$ cat config.mk
export PLATFORM = ihp-sg13g2
export DESIGN_NAME = seq_shift_add_mult
export DESIGN_NICKNAME = d
export VERILOG_FILES = /design/src/rtl/seq_shift_add_mult.sv
export SDC_FILE = /design/constraint.sdc
export NUM_CORES = 1
export LEC_CHECK = 0
export ABC_AREA = 1
export ABC_CLOCK_PERIOD_IN_PS = 1150
export BUFFER_PORTS_ARGS = -buffer_cell sg13g2_buf_2
export CAP_MARGIN = 20
export CELL_PAD_IN_SITES_DETAIL_PLACEMENT = 1
export CELL_PAD_IN_SITES_GLOBAL_PLACEMENT = 2
export CORE_MARGIN = 18
export CORE_UTILIZATION = 36
export DETAILED_ROUTE_END_ITERATION = 12
export PLACE_DENSITY = 0.76
export RECOVER_POWER = 25
export SLEW_MARGIN = 20
export SYNTH_ARGS = -nofsm -noshare
export SYNTH_HDL_FRONTEND = slang
export SYNTH_SLANG_ARGS = --single-unit
$ cat constraint.sdc
create_clock -name clk -period 1.15 [get_ports clk]
set_input_delay 0.0575 -clock clk [delete_from_list [all_inputs] [get_ports clk]]
set_output_delay 0.0575 -clock clk [all_outputs]
set_load 0.02 [all_outputs]
$ cat src/rtl/seq_shift_add_mult.sv
// Sequential shift-add multiplier, WIDTH x WIDTH -> 2*WIDTH, one partial-product step per clock.
// Define MULT_SIGNED_EN to add two's-complement operands (sign-magnitude) selected by signed_mode.
module seq_shift_add_mult #(
  parameter int WIDTH = 4
) (
  input  logic                 clk,
  input  logic                 rst_n,
  input  logic                 start,
  input  logic                 abort,
  input  logic                 signed_mode,
  input  logic [WIDTH-1:0]     a,
  input  logic [WIDTH-1:0]     b,
  output logic                 busy,
  output logic                 done,
  output logic [2*WIDTH-1:0]   product
);

  localparam int CW = $clog2(WIDTH + 1);
  localparam logic [CW-1:0] LAST_CNT = CW'(WIDTH - 1);

  typedef enum logic [1:0] {
    ST_IDLE,
    ST_RUN,
    ST_DONE
  } state_t;

  state_t             r_state;
  state_t             w_next_state;
  logic               w_accept;
  logic               w_step;
  logic               w_finish;

  logic [WIDTH-1:0]   r_mcand;
  logic [WIDTH-1:0]   r_mplier;
  logic [WIDTH-1:0]   r_acc;
  logic [CW-1:0]      r_cnt;
  logic [2*WIDTH-1:0] r_product;

  logic [WIDTH-1:0]   w_a_mag;
  logic [WIDTH-1:0]   w_b_mag;
  logic [WIDTH-1:0]   w_addend;
  logic [WIDTH:0]     w_sum;
  logic [2*WIDTH-1:0] w_prod_mag;
  logic [2*WIDTH-1:0] w_prod_fix;

  // State register.
  // NOTE: clocked state uses non-blocking (<=) so every flop samples pre-edge values, whatever the block order.
  always_ff @(posedge clk or negedge rst_n) begin
    if (!rst_n) r_state <= ST_IDLE;
    else        r_state <= w_next_state;
  end

  // Next-state and output decode.
  // NOTE: every signal driven here gets a default first, so no path leaves it unassigned and no latch is inferred.
  always_comb begin
    w_next_state = r_state;
    w_accept     = 1'b0;
    busy         = 1'b0;
    done         = 1'b0;
    case (r_state)
      ST_IDLE: begin
        if (start) begin
          w_accept     = 1'b1;
          w_next_state = ST_RUN;
        end
      end
      ST_RUN: begin
        busy = 1'b1;
        if (abort)                  w_next_state = ST_IDLE;
        else if (r_cnt == LAST_CNT) w_next_state = ST_DONE;
      end
      ST_DONE: begin
        done = 1'b1;
        // abort is deliberately not looked at here: a start in DONE always wins.
        if (start) begin
          w_accept     = 1'b1;
          w_next_state = ST_RUN;
        end else begin
          w_next_state = ST_IDLE;
        end
      end
      default: w_next_state = ST_IDLE;
    endcase
  end

  assign w_step   = (r_state == ST_RUN) && !abort;
  assign w_finish = w_step && (r_cnt == LAST_CNT);

  // One shift-add step: the carry out of the add becomes the new top bit after the shift.
  assign w_addend   = r_mplier[0] ? r_mcand : '0;
  assign w_sum      = {1'b0, r_acc} + {1'b0, w_addend};
  assign w_prod_mag = {w_sum, r_mplier[WIDTH-1:1]};

`ifdef MULT_SIGNED_EN
  localparam logic [WIDTH-1:0]   ONE_W  = WIDTH'(1);
  localparam logic [2*WIDTH-1:0] ONE_2W = (2 * WIDTH)'(1);

  logic r_neg;
  logic w_neg;

  // abs(-2^(W-1)) = 2^(W-1) still fits in W unsigned bits, so the full range stays exact.
  assign w_a_mag    = (signed_mode && a[WIDTH-1]) ? (~a + ONE_W) : a;
  assign w_b_mag    = (signed_mode && b[WIDTH-1]) ? (~b + ONE_W) : b;
  assign w_neg      = signed_mode && (a[WIDTH-1] ^ b[WIDTH-1]);
  assign w_prod_fix = r_neg ? (~w_prod_mag + ONE_2W) : w_prod_mag;

  always_ff @(posedge clk or negedge rst_n) begin
    if (!rst_n)        r_neg <= 1'b0;
    else if (w_accept) r_neg <= w_neg;
  end
`else
  logic w_unused_signed_mode;

  assign w_unused_signed_mode = signed_mode;
  assign w_a_mag    = a;
  assign w_b_mag    = b;
  assign w_prod_fix = w_prod_mag;
`endif

  // Datapath: operand capture, shift-add iteration and result register.
  always_ff @(posedge clk or negedge rst_n) begin
    if (!rst_n) begin
      r_mcand   <= '0;
      r_mplier  <= '0;
      r_acc     <= '0;
      r_cnt     <= '0;
      r_product <= '0;
    end else if (w_accept) begin
      r_mcand  <= w_a_mag;
      r_mplier <= w_b_mag;
      r_acc    <= '0;
      r_cnt    <= '0;
    end else if (w_step) begin
      r_acc    <= w_sum[WIDTH:1];
      r_mplier <= {w_sum[0], r_mplier[WIDTH-1:1]};
      r_cnt    <= r_cnt + CW'(1);
      if (w_finish) r_product <= w_prod_fix;
    end
  end

  assign product = r_product;

endmodule

==> results by group, run 1 <==
Finish
  – Fraction of layout cells with a size suffix above 1: 20.9%
  – Final Non-Filler Cells: 158
  – Post-layout nets: 170
  – Filler cells: 393
  – Fin util: 44.6%
  – Cell area after layout: 2430 µm²
  – Storage element area: 1220 µm²
  – Area Overhead vs Synth: 15.6%
  – N_diodes: 0
  – Multi-input gate area: 755 µm²

STA
  – Final Cycle Share: 87.3%
  – Setup ws final: 0.146 ns
  – Max Slew Vio Count: 0
  – Setup_tns: 0 ns
  – Slew headroom: 90.8%
  – Worst-margin pin slew: 0.230 ns
  – FMAX: 996 MHz
  – Unrepaired setup endpoints after global routing: false
  – Clk_skew: 0.00417 ns
  – Final Hold Fails: 0
  – Final setup violation count: 0
  – Minimum clock period: 1.00 ns
  – Max-fanout violation count: 0

Synth
  – Syn Nets: 132
  – Ranking of synthesized cells by area: dfrbpq_1, nand2_1, mux2_1
  – Ys Warns: 1
  – Synth top area share: 58.3%
  – Cell taking the most area after synthesis: dfrbpq_1
  – Top FF cell, synth: dfrbpq_1
  – Cell variety after synth: 22
  – Avg Cell Area, Syn: 17.6 µm²
  – Mapped cell area: 2100 µm²
  – Post-synthesis register bit count: 25
  – Main combinational cell family by area after synthesis: simple AND/OR/NAND/NOR gates
  – Compound-Gate Fraction of Synth Area: 9.07%
  – Syn Inst Count: 119
  – Top-count cell post-synth: dfrbpq_1
  – Seq/Total Area, Yosys: 58.3%
  – Post-synthesis mux area share: 5.19%
  – Post-synth top cells: dfrbpq_1, nand2_1, inv_1, nand3_1
  – Post-synthesis simple-gate area fraction: 20.3%
  – Xor/xnor share of the synthesized area: 1.38%

Critical path
  – Critical path's slowest cell: dfrbpq_1
  – Crit start category: flop
  – Cell Chain, Critical Path: nand3_1 > nor2b_1 > nand2_2 > nand3_1 > nand3_1 > nand2_1
  – Reg2reg path depth: 6
  – Worst R2R End: product[6]$_DFFE_PN0P_
  – Reg-to-reg startpoint: r_mplier[0]$_DFFE_PN0P_
  – Crit path buf inv count: 0
  – CP max stage delay: 0.26 ns
  – Max FO, Critical Path: 7
  – R2R setup slack: 0.15 ns
  – Worst EP required: 1.23 ns
  – Crit Path Category: reg2reg
  – Crit. End Element: flop
  – Cell family with most CP delay: simple AND/OR/NAND/NOR gates
  – Most frequent CP cell: nand3_1
  – Critical Path AT: 1.09 ns

Clocking
  – CTS tree: built
  – Setup Buffers After CTS: 0
  – Root Buffer: buf_4
  – Post-CTS Hold Buffers: 0
  – Clock H-tree levels: 2
  – Post-CTS sizing: 0
  – Clock sinks: 25
  – Clk Latency, worst-skew pair: 0.19 ns
  – Clock transition at path regs: 0.05 ns
  – Num CTS Buffers: 5
  – Clk buf depth: 2

Outcome
  – Run status: completed

Placement
  – # port buffers: 21
  – Post-DP HPWL: 3030 µm
  – DP Area: 2340 µm²
  – GPL Wtd Cong: 0.467
  – Dpl ws: 0.142 ns
  – Placed Cells: 150

Power
  – PwrDens: 1040 nW/µm²
  – VDD IR-drop max: 6.56 mV
  – Leakage power: 183 nW

Floorplanning
  – I/O pin count: 23
  – Site Rows: 19
  – Initial Util: 38.5%
  – Core ar.: 5450 µm²
  – Chip width: 112 µm
  – Die height: 112 µm
  – DIE AREA: 12600 µm²
  – Tapcells: 0

GRT
  – First-pass GRT wire length: 6160 µm
  – Largest net degree at the start of global routing: 9
  – Number of global-route vias before repair: 990
  – Gr usage total: 4.54%
  – Total gr overflow: 0
  – Initial antenna violation count: 0

Routing
  – Metal4 Wirelength: 13 µm
  – DR DRC count: 0
  – Via count: 888
  – Vias per cell: 5.62
  – Routed Antenna Nets: 0
  – Metal3 WL: 1650 µm
  – DR iter-0 viols: 26
  – Total wire length: 3710 µm
  – Drt first pass iters: 4
  – DRT Metal2 WL: 2050 µm
  – Wire per inst: 23.5 µm

Hold path
  – Hold Path Stages: 2
  – Min-delay worst type: in2reg
  – HP Start: a[3]
  – Worst Hold End: r_mcand[3]$_DFFE_PN0P_

Run
  – Max_cap viols: 0
-- registers in the layout (all words and copies together), names as in the netlist --
name,flops
product,8
r_acc,4
r_cnt,3
r_mcand,4
r_mplier,4
r_state,2
-- how the worst max path moves through the flow --
stage / from / endpoint / slack, ns / cells past startpoint
2_1_floorplan: r_mplier[0]$_DFFE_PN0P_ / product[6]$_DFFE_PN0P_ / 0.25 / 8
3_3_place_gp: r_mplier[0]$_DFFE_PN0P_ / product[6]$_DFFE_PN0P_ / 0.19 / 6
3_5_place_dp: r_mplier[0]$_DFFE_PN0P_ / product[6]$_DFFE_PN0P_ / 0.14 / 6
4_1_cts: r_mplier[0]$_DFFE_PN0P_ / product[6]$_DFFE_PN0P_ / 0.13 / 6
5_1_grt: r_mplier[0]$_DFFE_PN0P_ / product[6]$_DFFE_PN0P_ / 0.03 / 6
6_report: r_mplier[0]$_DFFE_PN0P_ / product[6]$_DFFE_PN0P_ / 0.15 / 6
-- through the flow --
stage | total power [mW] | hold slack (ns)
global route | 2.68 | 0.0333
global placement | 2.18 | 0.251
CTS | 2.56 | 0.0448
detailed placement | 2.20 | 0.255
floorplan | 2.01 | 0.155
finish | 2.53 | 0.0516
-- final cells by class --
cell class	instances	share of cell area [%]
multi-input combinational	78	31.1
sequential	25	50.4
clock buffer	5	2.99
inverter	13	2.99
clock inverter	3	0.673
timing repair buffer	34	11.8
-- worst reg2reg max path: cells and delay by family, from the launching register on --
family | cells | stage delay, ns
flip-flops | 1 | 0.26
AND/OR/NAND/NOR | 6 | 0.63
-- where the power goes --
part	total (mW)	internal [mW]	switching, mW
Clock	0.353	0.168	0.184
Sequential	1.63	1.52	0.100
Combinational	0.549	0.232	0.317
-- layout by cell type, fill, tap and decap left out, types with 3 or more instances in the layout --
master    instances
dfrbpq_1         25
buf_2            22
nand2_1          16
inv_1            15
nand3_1          12
buf_1            12
nor2_1            9
a21oi_1           9
o21ai_1           7
nor2b_1           6
mux2_1            6
buf_4             5
nand2_2           3
a22oi_1           3
-- metal layers --
layer   global-route usage (%)  part of all wire [%]
Metal2                    11.9                    55
Metal3                    6.87                    44
Metal4                       0                  0.35
Metal5                       0                     0
-- kinds of logic after synthesis --
group,after synthesis
buffers and inverters,16
and+or+nand+nor,50
AOI/OAI and AO/OA,20
muxes,6
DFF,25
xor gates and xnor gates,2
No activity file was read; power rests on OpenSTA's default activity.
==> run 2, diff against run 1 <==
--- a/config.mk
+++ b/config.mk
@@ -16,2 +16,3 @@
 export DETAILED_ROUTE_END_ITERATION = 12
+export MAX_ROUTING_LAYER = Metal4
 export PLACE_DENSITY = 0.76
--- a/constraint.sdc
+++ b/constraint.sdc
@@ -3,2 +3,2 @@
 set_output_delay 0.0575 -clock clk [all_outputs]
-set_load 0.02 [all_outputs]
+set_load 0.05 [all_outputs]
==> run 2 against run 1 <==
Combinational power rose by 21%. Clock skew up 0.00080 ns. Largest cell class unchanged. Flip-flop and latch count did not move. Highest routed layer unchanged. Die area is the same.
==> results by group, run 2 (synthesis gave the netlist of run 1 again) <==
Outcome
  – Run status: completed

Critical path
  – Crit Path Category: reg2reg
  – Crit start category: flop
  – Reg-to-reg startpoint: r_mplier[0]$_DFFE_PN0P_
  – Worst R2R End: product[6]$_DFFE_PN0P_
  – Worst EP required: 1.23 ns (about the same)
  – Critical Path AT: 1.08 ns (about the same)
  – Max FO, Critical Path: 7 (unchanged)
  – Reg2reg path depth: 6 (unchanged)
  – Crit. End Element: flop
  – R2R setup slack: 0.15 ns (about the same)

STA
  – FMAX: 1000 MHz (+0.66%)
  – Slew headroom: 91.0% (+0.14 points)
  – Minimum clock period: 0.998 ns (-0.00658 ns)
  – Max Slew Vio Count: 0 (unchanged)
  – Worst-margin pin slew: 0.226 ns (-0.00348 ns)
  – Setup_tns: 0 ns (unchanged)
  – Unrepaired setup endpoints after global routing: false
  – Final setup violation count: 0 (unchanged)
  – Max-fanout violation count: 0 (unchanged)
  – Final Cycle Share: 86.8% (-0.57 points)
  – Final Hold Fails: 0 (unchanged)
  – Clk_skew: 0.00497 ns (+0.000798 ns)
  – Setup ws final: 0.152 ns (+0.00658 ns)

Routing
  – Via count: 899 (+1.2%)
  – DR DRC count: 0 (unchanged)
  – Metal4 Wirelength: 40 µm (+210%)
  – Wire per inst: 23.5 µm (+0.22%)
  – DR iter-0 viols: 30 (+15%)
  – Metal3 WL: 1650 µm (+0.36%)
  – Routed Antenna Nets: 0 (unchanged)
  – Drt first pass iters: 4 (unchanged)
  – DRT Metal2 WL: 2030 µm (-1.2%)
  – Total wire length: 3720 µm (+0.22%)
  – Vias per cell: 5.69 (+1.2%)

Finish
  – Storage element area: 1220 µm² (unchanged)
  – Fraction of layout cells with a size suffix above 1: 20.9% (unchanged)
  – Most common cell after layout, fill and taps aside: dfrbpq_1
  – Area Overhead vs Synth: 15.6% (unchanged)
  – Cell area after layout: 2430 µm² (unchanged)
  – Final Non-Filler Cells: 158 (unchanged)
  – Most frequent cells in the layout: dfrbpq_1, buf_2, nand2_1
  – Post-layout nets: 170 (unchanged)
  – N_diodes: 0 (unchanged)
  – Max reg flops: 8 (unchanged)
  – Filler cells: 393 (unchanged)
  – Multi-input gate area: 755 µm² (unchanged)

Clocking
  – CTS tree: built
  – Clk buf depth: 2 (unchanged)
  – Setup Buffers After CTS: 0 (unchanged)
  – Clock sinks: 25 (unchanged)
  – Num CTS Buffers: 5 (unchanged)
  – Post-CTS Hold Buffers: 0 (unchanged)
  – Clk Latency, worst-skew pair: 0.19 ns (about the same)
  – Clock transition at path regs: 0.05 ns (about the same)
  – Post-CTS sizing: 0 (unchanged)
  – Root Buffer: buf_4
  – Clock H-tree levels: 2 (unchanged)

GRT
  – Metal4 GRT Util: 0% (unchanged)
  – Total gr overflow: 0 (unchanged)
  – Largest net degree at the start of global routing: 9 (unchanged)
  – Gr usage total: 6.32% (+1.8 points)
  – Number of global-route vias before repair: 1005 (+1.5%)
  – GR Layer Usage Metal2: 11.9% (-0.038 points)
  – Initial antenna violation count: 0 (unchanged)
  – Most Crowded Layer GR: Metal2
  – First-pass GRT wire length: 6180 µm (+0.34%)
  – Metal3 track demand over resource: 6.90% (+0.029 points)

Floorplanning
  – Tapcells: 0 (unchanged)
  – Chip width: 112 µm (unchanged)
  – Core ar.: 5450 µm² (unchanged)
  – DIE AREA: 12600 µm² (unchanged)
  – Die height: 112 µm (unchanged)
  – Initial Util: 38.5% (unchanged)
  – Site Rows: 19 (unchanged)
  – I/O pin count: 23 (unchanged)

Placement
  – DP Area: 2340 µm² (unchanged)
  – Placed Cells: 150 (unchanged)
  – Dpl ws: 0.142 ns (unchanged)
  – GPL Wtd Cong: 0.575 (+23%)
  – # port buffers: 21 (unchanged)
  – Post-DP HPWL: 3030 µm (unchanged)

Power
  – PwrDens: 1090 nW/µm² (+4.6%)
  – Leakage power: 183 nW (unchanged)
  – Design Power: 2.64 mW (+4.6%)
  – VDD IR-drop max: 6.80 mV (+3.7%)

Hold path
  – Hold Path Stages: 2 (unchanged)
  – HP Start: a[3]
  – Worst Hold End: r_mcand[3]$_DFFE_PN0P_
  – Min-delay worst type: in2reg

Run
  – Max_cap viols: 0 (unchanged)
-- run 2: cell counts in the layout (fill, tap and decap cells not counted) --
Identical to the previous run, type by type.
-- run 2: worst max-delay path, cell delays in order (launching register included) --
cell	delay [ns]
dfrbpq_1	0.26
nand3_1	0.12
o21ai_1	0.19
nand2_2	0.10
nand3_1	0.07
nand3_1	0.10
nand2_1	0.04
-- run 2: how the worst max path moves through the flow --
stage,start,to,cells after the start
floorplan,r_mplier[0]$_DFFE_PN0P_,product[6]$_DFFE_PN0P_,8
global route,r_mplier[0]$_DFFE_PN0P_,product[6]$_DFFE_PN0P_,6
CTS,r_mplier[0]$_DFFE_PN0P_,product[6]$_DFFE_PN0P_,6
global placement,r_mplier[0]$_DFFE_PN0P_,product[6]$_DFFE_PN0P_,6
detailed placement,r_mplier[0]$_DFFE_PN0P_,product[6]$_DFFE_PN0P_,6
finish,r_mplier[0]$_DFFE_PN0P_,product[6]$_DFFE_PN0P_,6
-- run 2: final cells by class --
type,instances,area share [%]
sequential,25,50.4
multi-input combinational,78,31.1
timing repair buffer,34,11.8
clock buffer,5,2.99
inverter,13,2.99
clock inverter,3,0.673
-- run 2: stage by stage --
step                      hold slack [ns]  utilization [%]
after floorplan                     0.155                -
after global placement              0.251             43.0
after detailed placement            0.255             43.0
after CTS                          0.0448             44.6
after global routing               0.0334             44.6
final                              0.0514             44.6
-- run 2: report_power, final --
group	switching, mW	total [mW]	internal [mW]
sequential	0.101	1.63	1.52
combinational	0.428	0.664	0.235
clock	0.185	0.354	0.168
-- run 2: per-layer routing --
layer	up-vias	part of all wire [%]
Metal2	396	54
Metal4	0	1.1
Metal1	495	-
Metal3	8	44
Metal5	-	0
==> run 3, diff against run 2 <==
--- a/config.mk
+++ b/config.mk
@@ -17,3 +17,3 @@
 export MAX_ROUTING_LAYER = Metal4
-export PLACE_DENSITY = 0.76
+export PLACE_DENSITY = 0.8
 export RECOVER_POWER = 25
==> constraint.sdc (replaced) <==
create_clock -name clk -period 1.15 [get_ports clk]
set_input_delay 0.23 -clock clk [delete_from_list [all_inputs] [get_ports clk]]
set_output_delay 0.23 -clock clk [all_outputs]
set_load 0.05 [all_outputs]
==> run 3 against run 2 <==
Utilization unchanged. Via count fell by 1.0%. Register-to-register slack barely moved. Critical endpoint unchanged.
==> results by group, run 3 (synthesis gave the netlist of run 1 again) <==
Outcome
  – Run status: completed

Finish
  – Filler cells: 377 (-4.1%)
  – Most frequent cells in the layout: dfrbpq_1, buf_2, nand2_1
  – Fraction of layout cells with a size suffix above 1: 20.3% (-0.63 points)
  – Multi-input gate area: 758 µm² (+0.48%)
  – Most common cell after layout, fill and taps aside: dfrbpq_1
  – Max reg flops: 8 (unchanged)
  – Area Overhead vs Synth: 15.6% (unchanged)
  – Storage element area: 1220 µm² (unchanged)
  – Fin util: 44.6% (unchanged)
  – Final Non-Filler Cells: 158 (unchanged)
  – N_diodes: 0 (unchanged)
  – Post-layout nets: 170 (unchanged)

Critical path
  – Critical path origin: r_state[0]$_DFFE_PN0P_
  – Crit path depth: 8 (+2)
  – Reg-to-reg startpoint: r_state[0]$_DFFE_PN0P_
  – Cell Chain, Critical Path: inv_1 > nor3_2 > inv_1 > nor2_2 > buf_1 > inv_1 > nand2_1 > nand2_1
  – Cell family with most CP delay: buffers and inverters
  – Crit. End Element: flop
  – R2R setup slack: 0.14 ns (about the same)
  – Crit start category: flop
  – Most frequent CP cell: inv_1
  – Crit path buf inv count: 4 (+4)
  – Max FO, Critical Path: 7 (unchanged)
  – Crit Path Category: reg2reg
  – Worst R2R End: product[6]$_DFFE_PN0P_
  – Critical Path AT: 1.09 ns (about the same)
  – Critical path's slowest cell: dfrbpq_1
  – Reg2reg path depth: 8 (+2)
  – CP max stage delay: 0.19 ns (-0.07 ns)
  – Worst EP required: 1.23 ns (about the same)
  – Crit path to: product[6]$_DFFE_PN0P_

Routing
  – Highest routed layer: Metal4
  – DR iter-0 viols: 51 (+70%)
  – Wire per inst: 23.6 µm (+0.40%)
  – Routed Antenna Nets: 0 (unchanged)
  – Drt first pass iters: 3 (-1)
  – Vias per cell: 5.63 (-1.0%)
  – DRT Metal2 WL: 1940 µm (-4.4%)
  – Metal3 WL: 1690 µm (+2.1%)
  – DR DRC count: 0 (unchanged)
  – Metal4 Wirelength: 111 µm (+180%)
  – Total wire length: 3730 µm (+0.40%)
  – Via count: 890 (-1.0%)

Power
  – VDD IR-drop max: 6.56 mV (-3.4%)
  – PwrDens: 1090 nW/µm² (about the same)
  – Leakage power: 186 nW (+1.9%)

STA
  – Minimum clock period: 1.01 ns (+0.0143 ns)
  – Setup_tns: 0 ns (unchanged)
  – Final setup violation count: 0 (unchanged)
  – Final Cycle Share: 88.0% (+1.2 points)
  – Final Hold Fails: 0 (unchanged)
  – Unrepaired setup endpoints after global routing: false
  – Clk_skew: 0.00151 ns (-0.00346 ns)
  – Max-fanout violation count: 0 (unchanged)
  – Max Slew Vio Count: 0 (unchanged)
  – FMAX: 988 MHz (-1.4%)
  – Slew headroom: 92.2% (+1.2 points)
  – Worst-margin pin slew: 0.196 ns (-0.0304 ns)
  – Hold WS: 0.227 ns (+0.176 ns)

GRT
  – First-pass GRT wire length: 5960 µm (-3.6%)
  – Initial antenna violation count: 0 (unchanged)
  – Largest net degree at the start of global routing: 9 (unchanged)
  – Number of global-route vias before repair: 1010 (+0.50%)
  – Total gr overflow: 0 (unchanged)
  – Gr usage total: 6.06% (-0.26 points)

Clocking
  – Root Buffer: buf_4
  – Clock sinks: 25 (unchanged)
  – Clk buf depth: 2 (unchanged)
  – Clock H-tree levels: 2 (unchanged)
  – Clock transition at path regs: 0.05 ns (about the same)
  – CTS tree: built
  – Num CTS Buffers: 5 (unchanged)
  – Clk Latency, worst-skew pair: 0.19 ns (about the same)

Floorplanning
  – I/O pin count: 23 (unchanged)
  – Chip width: 112 µm (unchanged)
  – Tapcells: 0 (unchanged)
  – DIE AREA: 12600 µm² (unchanged)
  – Initial Util: 38.5% (unchanged)
  – Core ar.: 5450 µm² (unchanged)
  – Site Rows: 19 (unchanged)
  – Die height: 112 µm (unchanged)

Placement
  – GPL Wtd Cong: 0.578 (+0.57%)
  – # port buffers: 21 (unchanged)
  – Post-DP HPWL: 2930 µm (-3.3%)
  – Placed Cells: 148 (-1.3%)

Hold path
  – Min-delay worst type: in2reg

Run
  – Max_cap viols: 0 (unchanged)
-- run 3: cell type report --
class	count	share of cell area [%]
flip-flops and latches	25	50.4
multi-input cells	78	31.2
repair buffers	34	11.7
clock buffers	5	2.99
inverters	13	2.99
clock inverters	3	0.673
-- run 3: how the worst min path moves through the flow --
stage	startpoint	slack [ns]	depth (start not counted)	endpoint
after floorplan	r_mplier[3]$_DFFE_PN0P_	0.27	2	product[2]$_DFFE_PN0P_
after global placement	r_mplier[3]$_DFFE_PN0P_	0.28	2	product[2]$_DFFE_PN0P_
after detailed placement	r_mplier[3]$_DFFE_PN0P_	0.29	2	product[2]$_DFFE_PN0P_
after CTS	a[3]	0.22	2	r_mcand[3]$_DFFE_PN0P_
after global routing	a[3]	0.21	2	r_mcand[3]$_DFFE_PN0P_
final	a[3]	0.23	2	r_mcand[3]$_DFFE_PN0P_
-- run 3: power breakdown --
group | internal, mW | switching (mW) | total (mW)
combinational | 0.234 | 0.429 | 0.663
sequential | 1.52 | 0.102 | 1.63
clock | 0.169 | 0.186 | 0.355
total | 1.93 | 0.717 | 2.64
-- run 3: routing by layer --
metal	GRT usage (%)	vias up
Metal3	7.02	12
Metal2	10.4	388
Metal4	0.422	0
Metal1	-	490
Metal5	-	-
-- run 3: repair_timing --
item,CTS,global route
endpoints found under the hold margin,0,0
hold buffers,0,0
setup buffers,0,2
setup endpoints to repair,0,1
gates resized for setup,0,1
-- run 3: through the flow --
stage / setup slack, ns / power (mW) / instance area (µm²)
floorplan: 0.247 / 2.12 / 2100
global placement: 0.101 / 2.29 / 2320
detailed placement: 0.0654 / 2.31 / 2320
CTS: 0.0916 / 2.67 / 2410
global route: 0.00301 / 2.79 / 2430
finish: 0.138 / 2.64 / 2430
